## src/rtl/servo_pkg.sv

```systemverilog
// Shared definitions for the servo command executor: instruction layout,
// opcode values, register reset values and the slew-step helper.
package servo_pkg;

    localparam int         INSTR_W    = 10;
    localparam logic [7:0] POS_RESET  = 8'd128;
    localparam logic [7:0] SLEW_RESET = 8'd255;

    typedef enum logic [1:0] {
        OP_NOP      = 2'b00,
        OP_SET_POS  = 2'b01,
        OP_SET_SLEW = 2'b10,
        OP_CTRL     = 2'b11
    } opcode_e;

    typedef struct packed {
        opcode_e    op;
        logic [7:0] operand;
    } instr_t;

    // Move pos toward tgt by at most rate; lands exactly on tgt when close enough,
    // so the result never wraps past 0 or 255.
    function automatic logic [7:0] slew_step(input logic [7:0] pos,
                                             input logic [7:0] tgt,
                                             input logic [7:0] rate);
        logic signed [8:0] diff;
        logic [8:0]        mag;
        diff = $signed({1'b0, tgt}) - $signed({1'b0, pos});
        mag  = diff[8] ? -diff : diff;
        if (mag <= {1'b0, rate})
            return tgt;
        else if (diff[8])
            return pos - rate;
        else
            return pos + rate;
    endfunction

endpackage

```

## src/rtl/instr_sync.sv

```systemverilog
// Brings the level-held instruction word into the clk domain and flags each
// new, stable word exactly once.
module instr_sync
    import servo_pkg::*;
(
    input  logic               clk,
    input  logic               reset,
    input  logic [INSTR_W-1:0] instruction,
    output logic [INSTR_W-1:0] acc_word,
    output logic               acc_valid,
    output logic               instr_ack
);

    logic [INSTR_W-1:0] s1, s2, s3, last_accepted;

    // A word is taken once two consecutive synchronized samples agree, which
    // filters out bit skew across the crossing; repeats of the last word are ignored.
    assign acc_valid = (s2 == s3) && (s2 != last_accepted);
    assign acc_word  = s2;

    // Synchronizer chain, history register and acceptance bookkeeping.
    always_ff @(posedge clk) begin
        if (reset) begin
            s1            <= '0;
            s2            <= '0;
            s3            <= '0;
            last_accepted <= '0;
            instr_ack     <= 1'b0;
        end else begin
            s1        <= instruction;
            s2        <= s1;
            s3        <= s2;
            instr_ack <= acc_valid;
            if (acc_valid)
                last_accepted <= s2;
        end
    end

endmodule

```

## src/rtl/servo_cmd_exec.sv

```systemverilog
// Servo command executor: decodes accepted instructions into target, slew and
// enable, and drives a period-aligned, slew-limited PWM output.
module servo_cmd_exec
    import servo_pkg::*;
#(
    parameter int TICK_DIV  = 50,
    parameter int PERIOD_US = 20000,
    parameter int MIN_US    = 1000,
    parameter int STEP_US   = 4
) (
    input  logic               clk,
    input  logic               reset,
    input  logic [INSTR_W-1:0] instruction,
    output logic               pwm,
    output logic [7:0]         position,
    output logic               enabled,
    output logic               busy,
    output logic               instr_ack
);

    localparam int PW = (TICK_DIV > 1) ? $clog2(TICK_DIV) : 1;
    localparam int CW = ($clog2(PERIOD_US) > 12) ? $clog2(PERIOD_US) : 12;
    localparam logic [PW-1:0] PRE_MAX = PW'(TICK_DIV - 1);
    localparam logic [CW-1:0] CNT_MAX = CW'(PERIOD_US - 1);

    function automatic logic [CW-1:0] pulse_of(input logic [7:0] p);
        return CW'(MIN_US + int'(p) * STEP_US);
    endfunction

    logic [INSTR_W-1:0] acc_word;
    logic               acc_valid;
    instr_t             acc;
    logic [7:0]         target, slew, pos_next;
    logic               en_req;
    logic [PW-1:0]      pre;
    logic [CW-1:0]      us_cnt, pulse_us;
    logic               tick, period_start;

    instr_sync u_sync (
        .clk         (clk),
        .reset       (reset),
        .instruction (instruction),
        .acc_word    (acc_word),
        .acc_valid   (acc_valid),
        .instr_ack   (instr_ack)
    );

    assign acc          = instr_t'(acc_word);
    assign tick         = (pre == PRE_MAX);
    assign period_start = tick && (us_cnt == CNT_MAX);
    assign pos_next     = slew_step(position, target, slew);

    // Decode registers; the period engine samples their pre-edge values, so a
    // word accepted on a period-start cycle lands in the following period.
    always_ff @(posedge clk) begin
        if (reset) begin
            target <= POS_RESET;
            slew   <= SLEW_RESET;
            en_req <= 1'b0;
        end else if (acc_valid) begin
            case (acc.op)
                OP_SET_POS:  target <= acc.operand;
                OP_SET_SLEW: slew   <= acc.operand;
                OP_CTRL:     en_req <= acc.operand[0];
                default:     ;
            endcase
        end
    end

    // Period engine: microsecond prescaler, period counter, and the
    // once-per-period update of position, pulse width and enable.
    always_ff @(posedge clk) begin
        if (reset) begin
            pre      <= '0;
            us_cnt   <= '0;
            position <= POS_RESET;
            pulse_us <= pulse_of(POS_RESET);
            enabled  <= 1'b0;
        end else begin
            pre <= tick ? '0 : pre + 1'b1;
            if (tick)
                us_cnt <= (us_cnt == CNT_MAX) ? '0 : us_cnt + 1'b1;
            if (period_start) begin
                position <= pos_next;
                pulse_us <= pulse_of(pos_next);
                enabled  <= en_req;
            end
        end
    end

    // Registered outputs; width and enable only move at period boundaries,
    // so each pulse is either full width or absent.
    always_ff @(posedge clk) begin
        if (reset) begin
            pwm  <= 1'b0;
            busy <= 1'b0;
        end else begin
            pwm  <= enabled && (us_cnt < pulse_us);
            busy <= (position != target);
        end
    end

endmodule
```

## config.mk

```make
export PLATFORM = ihp-sg13g2
export DESIGN_NAME = servo_cmd_exec
export DESIGN_NICKNAME = d
export VERILOG_FILES = /design/src/rtl/servo_pkg.sv /design/src/rtl/instr_sync.sv /design/src/rtl/servo_cmd_exec.sv
export SDC_FILE = /design/constraint.sdc
export NUM_CORES = 1
export LEC_CHECK = 0
export BUFFER_PORTS_ARGS = -buffer_cell sg13g2_buf_2
export CAP_MARGIN = 10
export CORE_UTILIZATION = 45
export CTS_CLUSTER_SIZE = 4
export DETAILED_ROUTE_END_ITERATION = 7
export RECOVER_POWER = 100
export SYNTH_ARGS = -nofsm -noshare
export SYNTH_HDL_FRONTEND = slang
export SYNTH_HIERARCHICAL = 1
export SYNTH_SLANG_ARGS = --single-unit
```

## constraint.sdc

```tcl
create_clock -name clk -period 3.6 [get_ports clk]
set_input_delay 0.54 -clock clk [delete_from_list [all_inputs] [get_ports clk]]
set_output_delay 0.54 -clock clk [all_outputs]
set_load 0.01 [all_outputs]
```

After elaboration in Yosys (flattened, before gate mapping) --
Index checks and enable logic that the tools add are counted. W data, S select, Z words.
Cells by class: magnitude comparators 2, reduce and logical (&&, ||, !) cells 7, equality and inequality tests 8, muxes and demuxes 4, add/subtract/negate cells 7
Operators by type and width (count):
- $mux W8 | 2
- $add A15 B1 Y15 const B | 1
- $eq A15 B15 Y1 const B | 1
- $lt A15 B15 Y1 | 1
- $mux W15 | 1
- $add A10 B10 Y11 const A | 1
- $eq A10 B10 Y1 | 1
- $ne A10 B10 Y1 | 1
- $le A9 B8 Y1 | 1
- $mux W9 | 1
- $neg A9 Y9 | 1
- $sub A8 B8 Y9 | 1
- $add A8 B8 Y8 | 1
- $ne A8 B8 Y1 | 1
- $sub A8 B8 Y8 | 1
- $add A6 B1 Y6 const B | 1
- $eq A6 B6 Y1 const B | 1
- $reduce_and A2 Y1 | 3
- $eq A2 B2 Y1 const B | 2
- $logic_and A1 B1 Y1 | 3
- $eq A2 B1 Y1 const B | 1
- $reduce_or A2 Y1 | 1
Word-level totals: output and inout port bits 12, word-level logic and storage cells 43, register bits 105

Depth between registers and ports, before layout --
Gate-level depths: netlist of run 1.
depth in word-level cells 6, mapped depth 21, mapped depth without buffers 15

Modules after synthesis --
Netlist of run 1, hierarchy kept.
By module, submodules not included:
- servo_cmd_exec | cells each 625, instances 1, area each 8346.1 um^2
- instr_sync | cells each 126, instances 1, area each 3002.8 um^2

Worst setup path before layout of run 1 --
Ideal clock, no wire load.
kind flip-flop to flip-flop, start register position[2], end register pulse_us[10], stages on the path, launching flop included 19, data arrival time 2.586 ns, library setup time 0.119 ns, clock period less this slack 2.706 ns, setup slack 0.894 ns, cells stage by stage dfrbpq_1 buf_2 inv_2 a221oi_1 nor4_2 a221oi_1 and3_1 buf_4 mux2_1 xnor2_1 nor4_1 nor4_1 nor4_1 o21ai_1 buf_2 buf_4 mux2_2 nand3b_1 a21o_1
Between the ends: word-level cells in the longest chain between the ends 6
RTL lines:
- from (decl) | RTL line servo_cmd_exec.sv:15 | output logic [7:0] position,
- from (signal assigned) | RTL line servo_cmd_exec.sv:84 | position <= pos_next;
- $sub A8 B8 Y9 | RTL line servo_pkg.sv:28 | diff = $signed({1'b0, tgt}) - $signed({1'b0, pos});
- $neg A9 Y9 | RTL line servo_pkg.sv:29 | mag = diff[8] ? -diff : diff;
- $mux W9 | RTL line servo_pkg.sv:29
- $le A9 B8 Y1 | RTL line servo_pkg.sv:30 | if (mag <= {1'b0, rate})
- $mux W8 * | RTL line servo_pkg.sv:30
- $add A10 B10 Y11 * | RTL line servo_cmd_exec.sv:27 | return CW'(MIN_US + int'(p) * STEP_US);
- to (signal assigned) | RTL line servo_cmd_exec.sv:77 | pulse_us <= pulse_of(POS_RESET);
- to (signal assigned) | RTL line servo_cmd_exec.sv:85 | pulse_us <= pulse_of(pos_next);
- to (decl) | RTL line servo_cmd_exec.sv:36 | logic [CW-1:0] us_cnt, pulse_us;
Every way passes the cells marked *; elsewhere a longest branch is shown, timed or not. A chain may end at the register's enable or synchronous reset.

Worst setup path after layout of run 1 --
start register target[0], end register pulse_us[4]
Between the ends: word-level cells in the longest chain between the ends 6
RTL lines:
- from (decl) | RTL line servo_cmd_exec.sv:33 | logic [7:0] target, slew, pos_next;
- from (signal assigned) | RTL line servo_cmd_exec.sv:62 | OP_SET_POS: target <= acc.operand;
- $sub A8 B8 Y9 | RTL line servo_pkg.sv:28
- $neg A9 Y9 | RTL line servo_pkg.sv:29
- $mux W9 | RTL line servo_pkg.sv:29
- $le A9 B8 Y1 | RTL line servo_pkg.sv:30
- $mux W8 * | RTL line servo_pkg.sv:30
- $add A10 B10 Y11 * | RTL line servo_cmd_exec.sv:27
Marked as above.

==> results of run 1 <==
[sequential cells by signal, indices dropped and copies added, names as in the netlist]
| name | cells |
|---|---|
| us_cnt | 15 |
| u_sync/acc_word | 10 |
| u_sync/last_accepted | 10 |
| u_sync/s1 | 10 |
| u_sync/s3 | 10 |
| position | 8 |
| pulse_us | 8 |
| slew | 8 |
| target | 8 |
| pre | 6 |
| busy | 1 |
| en_req | 1 |
| enabled | 1 |
| pwm | 1 |
| u_sync/instr_ack | 1 |
[path summary, 6_finish.rpt]
kind                                           end         start  slack, ns  cells after the start
worst max-delay path                   pulse_us[4]     target[0]       0.38                     18
worst min-delay path            u_sync/acc_word[5]  u_sync/s1[5]       0.26                      1
worst max register to register         pulse_us[4]     target[0]       0.38                     18
worst min register to register  u_sync/acc_word[5]  u_sync/s1[5]       0.26                      1
[worst max-delay path, cell delays in order, from the launching register on]
cell and delay, ns:
dfrbpq_1 0.22, nand2b_1 0.21, a221oi_1 0.26, buf_2 0.15
nor3_1 0.05, o21ai_1 0.24, and3_1 0.26, buf_1 0.18
nand2_1 0.10, xnor2_1 0.11, xnor2_1 0.15, nor4_1 0.21
nor4_2 0.10, o21ai_1 0.14, buf_1 0.18, mux2_1 0.22
xor2_1 0.12, mux2_1 0.12, nor2_1 0.06
[what timing repair did]
action                                  4_1_cts  5_1_grt
endpoints found under the setup margin        0       10
setup buffers                                 0        7
endpoints found under the hold margin         0        0
resized for setup                             0        2
[through the flow]
stage | instances | utilization (%) | instance area [sq um] | setup WS [ns] | hold slack [ns]
3_3_place_gp | 860 | 49.31 | 12110 | 0.4394 | 0.2494
4_1_cts | 891 | 52.68 | 12930 | 0.2125 | 0.2568
2_1_floorplan | 847 | - | 12050 | 0.8945 | 0.2464
6_report | 898 | 52.80 | 12960 | 0.3846 | 0.2553
5_1_grt | 898 | 52.80 | 12960 | 0.09498 | 0.2660
3_5_place_dp | 860 | 49.31 | 12110 | 0.2236 | 0.2483
[logic make-up (layout without fill, tap and decap cells)]
family	after synthesis	after routing	share of synthesized area (%)
and+or+nand+nor	334	334	26.04
AOI/OAI and AO/OA	127	127	11.59
DFF	98	98	42.30
buffers and inverters	84	135	5.500
xor gates and xnor gates	80	80	10.23
muxes	26	26	4.205
other	2	98	0.1279
[final cells by class]
type	count	area share [%]
Tie cell	98	5.487
Timing Repair Buffer	69	4.045
Sequential cell	98	37.04
Clock inverter	14	0.5879
Clock buffer	17	5.781
Inverter	35	1.484
Multi-Input combinational cell	567	45.58
[cell usage after synthesis, drive strengths merged]
cell	n	area share, %
a21o	14	1.6
a21oi	46	3.8
a221oi	17	2.2
a22oi	5	0.48
and2	12	0.96
and3	7	0.78
and4	1	0.13
buf	49	3.8
dfrbpq	98	42
inv	35	1.7
mux2	26	4.2
nand2	74	4.7
nand2b	18	1.5
nand3	21	1.7
nand3b	4	0.45
nand4	13	1.2
nor2	66	4.3
nor2b	56	4.5
nor3	20	1.7
nor4	17	1.9
o21ai	45	3.6
or2	19	1.5
or3	3	0.34
or4	3	0.38
tiehi	2	0.13
xnor2	60	7.7
xor2	20	2.6
[metal layers]
layer	track usage, %	routed length (um)
Metal2	19.63	11230
Metal3	11.37	8364
Metal4	0.08300	880
Metal5	0	0
[power breakdown]
part | switching (mW) | internal, mW
Sequential | 0.0112 | 1.47
Clock | 0.341 | 0.677
Combinational | 0.0605 | 0.0459
==> results.json, run 1 <==
{
  "status": "complete, but fails checks",
  "violations": "max-fanout violations",
  "fanout_violations": 1,
  "tightest_slew_ns": 0.5359,
  "peakVddDrop_mv": 12.35,
  "drc": 0,
  "start_util_pct": 46.23,
  "fin_skew_ns": 0.01895,
  "drt_first_pass_iters": 5,
  "cap_violations": 0,
  "n_tap_cell": 0,
  "critPathKind": "reg -> reg",
  "yosysWarningCount": 4,
  "root_buffer": "buf_8",
  "grt_pass1_wl_um": 33080,
  "ys_seq_area_share_pct": 42.30,
  "crit_fanout": 7,
  "grt-ovfl-total": 0,
  "cp_data_arrival_time_ns": 3.39,
  "max_slew_margin_pct": 78.63,
  "track_usage_pct": 7.556,
  "rsz0062_at_grt": "false",
  "antenna_found_initial": 0,
  "port_buffers": 23,
  "final-hold-violation-count": 0,
  "die_width_um": 193.8,
  "syn-cell-area_sq_um": 11350,
  "tns_ns": 0,
  "cts-buffers-inserted": 17,
  "viasPerCell": 5.922,
  "gp_congestion": 0.5022,
  "required_ns": 3.77,
  "core-area_sq_um": 24550,
  "pin_count": 24,
  "diodes": 0,
  "synth-seq-cells": 98,
  "multiInputGateArea_sq_um": 5908,
  "fmax_mhz": 311.0,
  "wirelength_um": 20480,
  "cp-start-kind": "flip-flop",
  "powerDensity_nw_per_um2": 201.3,
  "htreeDepth": 4,
  "min_period_over_period_pct": 89.32,
  "holdCritPathClass": "reg -> reg",
  "clock-sinks": 98,
  "grt_max_degree": 17,
  "syn-mean-instance-area_sq_um": 15.11,
  "finalSetupViolCount": 0,
  "num_rows": 41,
  "syn_inst": 751,
  "leakagePower_nw": 781.4,
  "antenna_left": 0,
  "ctsHoldBuffers": 0,
  "finalPower_mw": 2.609,
  "mostFrequentLayoutCells": "98 x dfrbpq_1, 98 x tiehi, 74 x nand2_1",
  "clockBufferDepth": 2,
  "post-route-min-period_ns": 3.215,
  "cts_tree": "done",
  "via_count": 5318,
  "drt_iter0_markers": 349,
  "die-area_sq_um": 37560,
  "end_kind": "flip-flop",
  "final_layout_size_suffix_gt1_share_pct": 4.677,
  "path_clk_slew_ns": 0.03,
  "grt_pass1_vias": 5299,
  "synth.distinct_cells": 38,
  "die_h_um": 193.8,
  "clk_latency_ns": 0.31,
  "avgRoutedWirePerCell_um": 22.80,
  "register_area_sq_um": 4801,
  "syn_to_final_growth_pct": 14.21,
  "fin_nets": 898,
  "fillers": 1420,
  "slew_violations": 0,
  "place_hpwl_um": 16020
}
Power figures use the tool's default switching activity.
==> run 2: changes to the inputs <==
--- a/config.mk
+++ b/config.mk
@@ -7,6 +7,7 @@
 export LEC_CHECK = 0
 export BUFFER_PORTS_ARGS = -buffer_cell sg13g2_buf_2
 export CAP_MARGIN = 10
+export CORE_MARGIN = 22
 export CORE_UTILIZATION = 45
 export CTS_CLUSTER_SIZE = 4
 export DETAILED_ROUTE_END_ITERATION = 7
==> run 2 against run 1 <==
Against the previous run:
- the run still ends with max-fanout violations unresolved
- clock skew is 0.015 ns lower
- utilization is 0.23 points lower
- clock power hardly changed
- combinational power hardly changed
- final cell count is 0.67% lower
- sequential share of layout area is 0.16 points higher
- routed wire length is 1.8% lower
- register-to-register slack worse by 0.02 ns
- global-route usage is 0.85 points lower
- die area is 9.5% higher
- largest cell class unchanged
- largest power group unchanged
- highest routed layer is now Metal5
==> results.json, run 2 (synthesis gave the netlist of run 1 again) <==
{
  "htreeDepth": 4,
  "r2r_slack_ns": 0.36,
  "cp_data_arrival_time_ns": 3.41,
  "place_ws_ns": 0.3030,
  "fin_nets": 892,
  "grt_pass1_vias": 5284,
  "tns_ns": 0,
  "core-area_sq_um": 24550,
  "track_usage_pct": 6.707,
  "avgRoutedWirePerCell_um": 22.55,
  "port_buffers": 23,
  "r2r-start": "position[1]",
  "status": "complete, but fails checks",
  "max_slew_margin_pct": 76.41,
  "fillers": 1429,
  "start_util_pct": 46.23,
  "min_path_cells": 1,
  "min_period_over_period_pct": 89.99,
  "finalSetupViolCount": 0,
  "antenna_found_initial": 0,
  "wl_metal3_um": 8453,
  "grt_max_degree": 17,
  "n_tap_cell": 0,
  "cp_top_family": "compound AO/OA/AOI/OAI gates",
  "viasPerCell": 5.901,
  "via_count": 5264,
  "fmax_mhz": 308.7,
  "end_kind": "flip-flop",
  "grt-ovfl-total": 0,
  "place_hpwl_um": 15940,
  "slowest_stage": "nand3_1",
  "slew_violations": 0,
  "tightest_slew_ns": 0.5916,
  "drt_first_pass_iters": 4,
  "fin_skew_ns": 0.003740,
  "leakagePower_nw": 783.4,
  "wirelength_um": 20110,
  "mostFrequentLayoutCells": "98 x dfrbpq_1, 98 x tiehi, 74 x nand2_1",
  "placed_area_sq_um": 12100,
  "num_rows": 41,
  "cap_violations": 0,
  "drc": 0,
  "dr_wl_metal4_um": 942,
  "ctsResizeCount": 0,
  "wl_metal2_um": 10690,
  "pin_count": 24,
  "die_h_um": 202.8,
  "syn_to_final_growth_pct": 13.72,
  "violations": "max-fanout violations",
  "r2r_cells": 16,
  "critPathKind": "reg -> reg",
  "die_width_um": 202.8,
  "gp_congestion": 0.5413,
  "final-hold-violation-count": 0,
  "final_layout_size_suffix_gt1_share_pct": 4.484,
  "final_area_sq_um": 12910,
  "cts-buffers-inserted": 17,
  "peakVddDrop_mv": 2.295,
  "fanout_violations": 1,
  "drt_iter0_markers": 314,
  "min_to": "u_sync/acc_word[6]",
  "top_register": "us_cnt",
  "grt_pass1_wl_um": 32670,
  "timing.rr.end": "pulse_us[4]",
  "holdCritPathClass": "reg -> reg",
  "utilization_pct": 52.57,
  "fin_ws_ns": 0.3603,
  "clockBufferDepth": 2,
  "clk_latency_ns": 0.30,
  "path_cells": "inv_1, a221oi_1, nor4_2, a221oi_1, nand3_1, mux2_1, a221oi_1, o21ai_1, nor4_1, nor4_1, o21ai_1, buf_1, mux2_1, xor2_1, mux2_1, nor2_1",
  "cp-start-kind": "flip-flop",
  "ctsHoldBuffers": 0,
  "hp-start": "u_sync/s1[6]",
  "antenna_left": 0,
  "root_buffer": "buf_8",
  "post-route-min-period_ns": 3.240,
  "clock-sinks": 98,
  "crit_fanout": 8,
  "die-area_sq_um": 41130,
  "path_clk_slew_ns": 0.03,
  "largest_reg_flops": 15,
  "slowest_delay_ns": 0.32,
  "routed.top_layer": "Metal5",
  "diodes": 0,
  "powerDensity_nw_per_um2": 201.3,
  "path_buf_inv": 2,
  "cts_tree": "done",
  "required_ns": 3.77,
  "rsz0062_at_grt": "false"
}
==> run 2: cell type report <==
cell class,instances,area (sq um),share of cell area (%)
multi-input cells,567,5899,45.71
flip-flops and latches,98,4801,37.20
clock buffers,17,749.3,5.806
tie cells,98,711.2,5.511
repair buffers,63,477.2,3.697
inverters,35,192.3,1.490
clock inverters,14,76.20,0.5905
==> run 2: worst max-delay path by stage <==
| stage | endpoint | slack, ns | cells past startpoint | startpoint |
|---|---|---|---|---|
| after floorplan | pulse_us[10] | 0.89 | 18 | position[2] |
| after detailed placement | pulse_us[10] | 0.30 | 15 | position[1] |
| final | pulse_us[4] | 0.36 | 16 | position[1] |
| after global routing | pulse_us[4] | 0.05 | 16 | position[1] |
| after global placement | pulse_us[10] | 0.46 | 15 | position[1] |
| after CTS | pulse_us[10] | 0.29 | 15 | position[1] |
==> run 2: report_power, final <==
part	internal (mW)	switching [mW]
Combinational	0.0456	0.0597
Sequential	1.47	0.0107
Clock	0.677	0.332
Total	2.19	0.403
==> run 2: metrics by stage <==
step / power (mW) / hold slack, ns / std cells
after floorplan: 1.578 / 0.2464 / 847
final: 2.598 / 0.2566 / 892
after global placement: 1.598 / 0.2484 / 859
after detailed placement: 1.600 / 0.2489 / 859
after global routing: 2.679 / 0.2646 / 892
after CTS: 2.623 / 0.2569 / 890
==> run 2: per-layer routing <==
metal	up-vias	track usage, %
Metal1	2778	-
Metal3	167	10.21
Metal4	2	0.2672
Metal2	2317	17.16
Metal5	-	0
==> run 2: what timing repair did <==
item                                   in CTS  in global routing
setup endpoints to repair                   0                  3
setup buffers                               0                  2
endpoints found under the hold margin       0                  0
==> run 3: changes to the inputs <==
--- a/config.mk
+++ b/config.mk
@@ -14,5 +14,4 @@
 export RECOVER_POWER = 100
 export SYNTH_ARGS = -nofsm -noshare
 export SYNTH_HDL_FRONTEND = slang
-export SYNTH_HIERARCHICAL = 1
 export SYNTH_SLANG_ARGS = --single-unit
==> run 3 against run 2 <==
Against the previous run:
- critical endpoint is now pulse_us[9]
- setup slack got worse by 0.031 ns
- count of clock-buffer cells in the layout unchanged
- combinational power fell by 14%
- synthesized cell count rose by 3.1%
- highest routed layer unchanged
- register-to-register slack got worse by 0.03 ns
- total power is 0.38% lower
- largest cell class unchanged
- the run still ends with max-fanout violations unresolved
- first-iteration DRC count up 0.96%
- sequential share of layout area is 0.36 points lower
- routed wire length is 1.3% higher
==> results.json, run 3 <==
{
  "largest_reg_flops": 15,
  "switchingPower_uw": 399.9,
  "port_buffers": 23,
  "drt_iter0_markers": 317,
  "rsz0062_at_grt": "false",
  "power_frac_comb_pct": 3.5,
  "ctsResizeCount": 0,
  "track_usage_pct": 6.739,
  "netSwitchingFraction_pct": 15.46,
  "synthTopCellsByArea": "dfrbpq_1 41%, xnor2_1 6.3%, nor2_1 4.7%",
  "synth_ff_type": "dfrbpq_1",
  "die_width_um": 204.5,
  "num_rows": 42,
  "mostFrequentLayoutCells": "98 x dfrbpq_1, 98 x tiehi, 75 x nor2_1",
  "wl_metal3_um": 8940,
  "cp-start-kind": "flip-flop",
  "avgRoutedWirePerCell_um": 22.47,
  "n_tap_cell": 0,
  "pin_count": 24,
  "die_h_um": 204.5,
  "via_count": 5280,
  "root_buffer": "buf_8",
  "tns_ns": 0,
  "diodes": 0,
  "max_slew_margin_pct": 77.13,
  "status": "complete, but fails checks",
  "fmax_mhz": 305.8,
  "place_hpwl_um": 15860,
  "path_clk_slew_ns": 0.03,
  "yosysWarningCount": 1,
  "gp_congestion": 0.5328,
  "final_layout_size_suffix_gt1_share_pct": 4.961,
  "synth_top_area_share_pct": 41.41,
  "dr_wl_metal4_um": 885,
  "violations": "max-fanout violations",
  "tightest_slew_ns": 0.5735,
  "synth_most_common_cell": "dfrbpq_1",
  "wirelength_um": 20380,
  "crit_fanout": 8,
  "start_util_pct": 45.55,
  "core-area_sq_um": 25450,
  "clkPwrFrac_pct": 39.2,
  "grt_max_degree": 17,
  "leakagePower_nw": 830.9,
  "final_area_sq_um": 13030,
  "ctsHoldBuffers": 0,
  "grt_pass1_wl_um": 32860,
  "cp_data_arrival_time_ns": 3.43,
  "required_ns": 3.76,
  "syn_to_final_growth_pct": 12.39,
  "synth-seq-cells": 98,
  "finalSetupViolCount": 0,
  "peakVddDrop_mv": 6.346,
  "syn_inst": 774,
  "cts_setup_buffers": 0,
  "fin_hold_ws_ns": 0.2555,
  "syn-cell-area_sq_um": 11590,
  "fin_skew_ns": 0.006540,
  "fanout_violations": 1,
  "end_kind": "flip-flop",
  "post-route-min-period_ns": 3.270,
  "internal_power_mw": 2.187,
  "top_register": "us_cnt",
  "synth_common_cells": "98 x dfrbpq_1, 75 x nor2_1, 58 x nand2_1, 50 x xnor2_1, 49 x o21ai_1",
  "fin_ws_ns": 0.3296,
  "drt_first_pass_iters": 4,
  "grt_pass1_vias": 5332,
  "htreeDepth": 4,
  "die-area_sq_um": 41830,
  "antenna_left": 0,
  "syn-mean-instance-area_sq_um": 14.98,
  "slew_violations": 0,
  "placed_area_sq_um": 12240,
  "final-hold-violation-count": 0,
  "synth.distinct_cells": 40,
  "cts_tree": "done",
  "fin_nets": 907,
  "critPathKind": "reg -> reg",
  "wl_metal2_um": 10550,
  "fillers": 1516,
  "place_ws_ns": 0.4041,
  "powerDensity_nw_per_um2": 198.6,
  "clock-sinks": 98,
  "cap_violations": 0,
  "min_period_over_period_pct": 90.84,
  "cts-buffers-inserted": 17,
  "grt-ovfl-total": 0,
  "viasPerCell": 5.821,
  "ys_seq_area_share_pct": 41.41,
  "antenna_found_initial": 0,
  "pwr-share-seq_pct": 57.4,
  "holdCritPathClass": "reg -> reg",
  "synth_top_area_cell": "dfrbpq_1",
  "clockBufferDepth": 2,
  "drc": 0,
  "clk_latency_ns": 0.30
}
==> run 3: changes by cell type in the layout (fill, tap and decap cells not counted), sizes merged, moves of 5 or more <==
cell / previous run / this run
nor2b: 56 / 48
or2: 19 / 6
nor3: 20 / 26
a22oi: 5 / 11
and2: 12 / 29
xnor2: 60 / 50
nand2b: 18 / 26
a21o: 14 / 9
nand2: 74 / 61
a21oi: 46 / 40
nor2: 66 / 76
nand3: 21 / 43
==> run 3: critical path, stage by stage (launching register included) <==
cell	delay [ns]
dfrbpq_1	0.31
nand2b_2	0.10
a221oi_1	0.33
or2_2	0.24
nand4_1	0.36
buf_1	0.18
nand4_1	0.06
nand3_1	0.13
a22oi_1	0.24
a21oi_1	0.09
or3_1	0.22
a221oi_1	0.18
o21ai_1	0.13
and2_1	0.10
a221oi_1	0.25
nor2_1	0.09
nor3_1	0.11
==> run 3: kinds of logic after synthesis <==
logic type	after synthesis	share of synthesized area, %
muxes	30	4.695
DFF	98	41.41
buffers and inverters	94	6.620
and+or+nand+nor	352	26.76
other	1	0.06260
AOI/OAI and AO/OA	126	11.31
xor gates and xnor gates	73	9.140
==> run 3: per-layer routing <==
metal   track usage (%)  vias up  share of wire, %
Metal1                -     2837                 -
Metal2            16.69     2311                52
Metal3            10.66      128                44
Metal4           0.2872        4               4.3
Metal5                0        -             0.044
==> run 3: layout make-up <==
class                   instances  area [sq um]  share of cell area (%)
multi-input cells             581          6011                   46.13
flip-flops and latches         98          4801                   36.84
clock buffers                  17         749.3                   5.750
tie cells                      98         711.2                   5.458
repair buffers                 67         504.4                   3.871
inverters                      32         177.8                   1.365
clock inverters                14         76.20                  0.5848
==> run 3: power groups by stage <==
stage                     combinational [mW]  clock (mW)  sequential, mW
after floorplan                       0.0779           0            1.49
after global placement                0.0894           0            1.50
after detailed placement              0.0893           0            1.50
after CTS                             0.0898        1.04            1.48
after global routing                   0.102        1.07            1.49
final                                 0.0902        1.01            1.48
==> run 3: per-stage QoR <==
stage / util [%] / power [mW] / std cells
3_5_place_dp: 48.08 / 1.587 / 876
3_3_place_gp: 48.08 / 1.587 / 876
4_1_cts: 51.32 / 2.610 / 907
6_report: 51.20 / 2.588 / 907
2_1_floorplan: - / 1.566 / 871
5_1_grt: 51.20 / 2.660 / 907
==> run 3: path summary, 6_finish.rpt <==
path                        endpoint         start  cells after the start  slack (ns)
setup / recovery         pulse_us[9]     target[1]                     16        0.33
hold / removal    u_sync.acc_word[4]  u_sync.s1[4]                      1        0.26
setup reg to reg         pulse_us[9]     target[1]                     16        0.33
hold reg to reg   u_sync.acc_word[4]  u_sync.s1[4]                      1        0.26
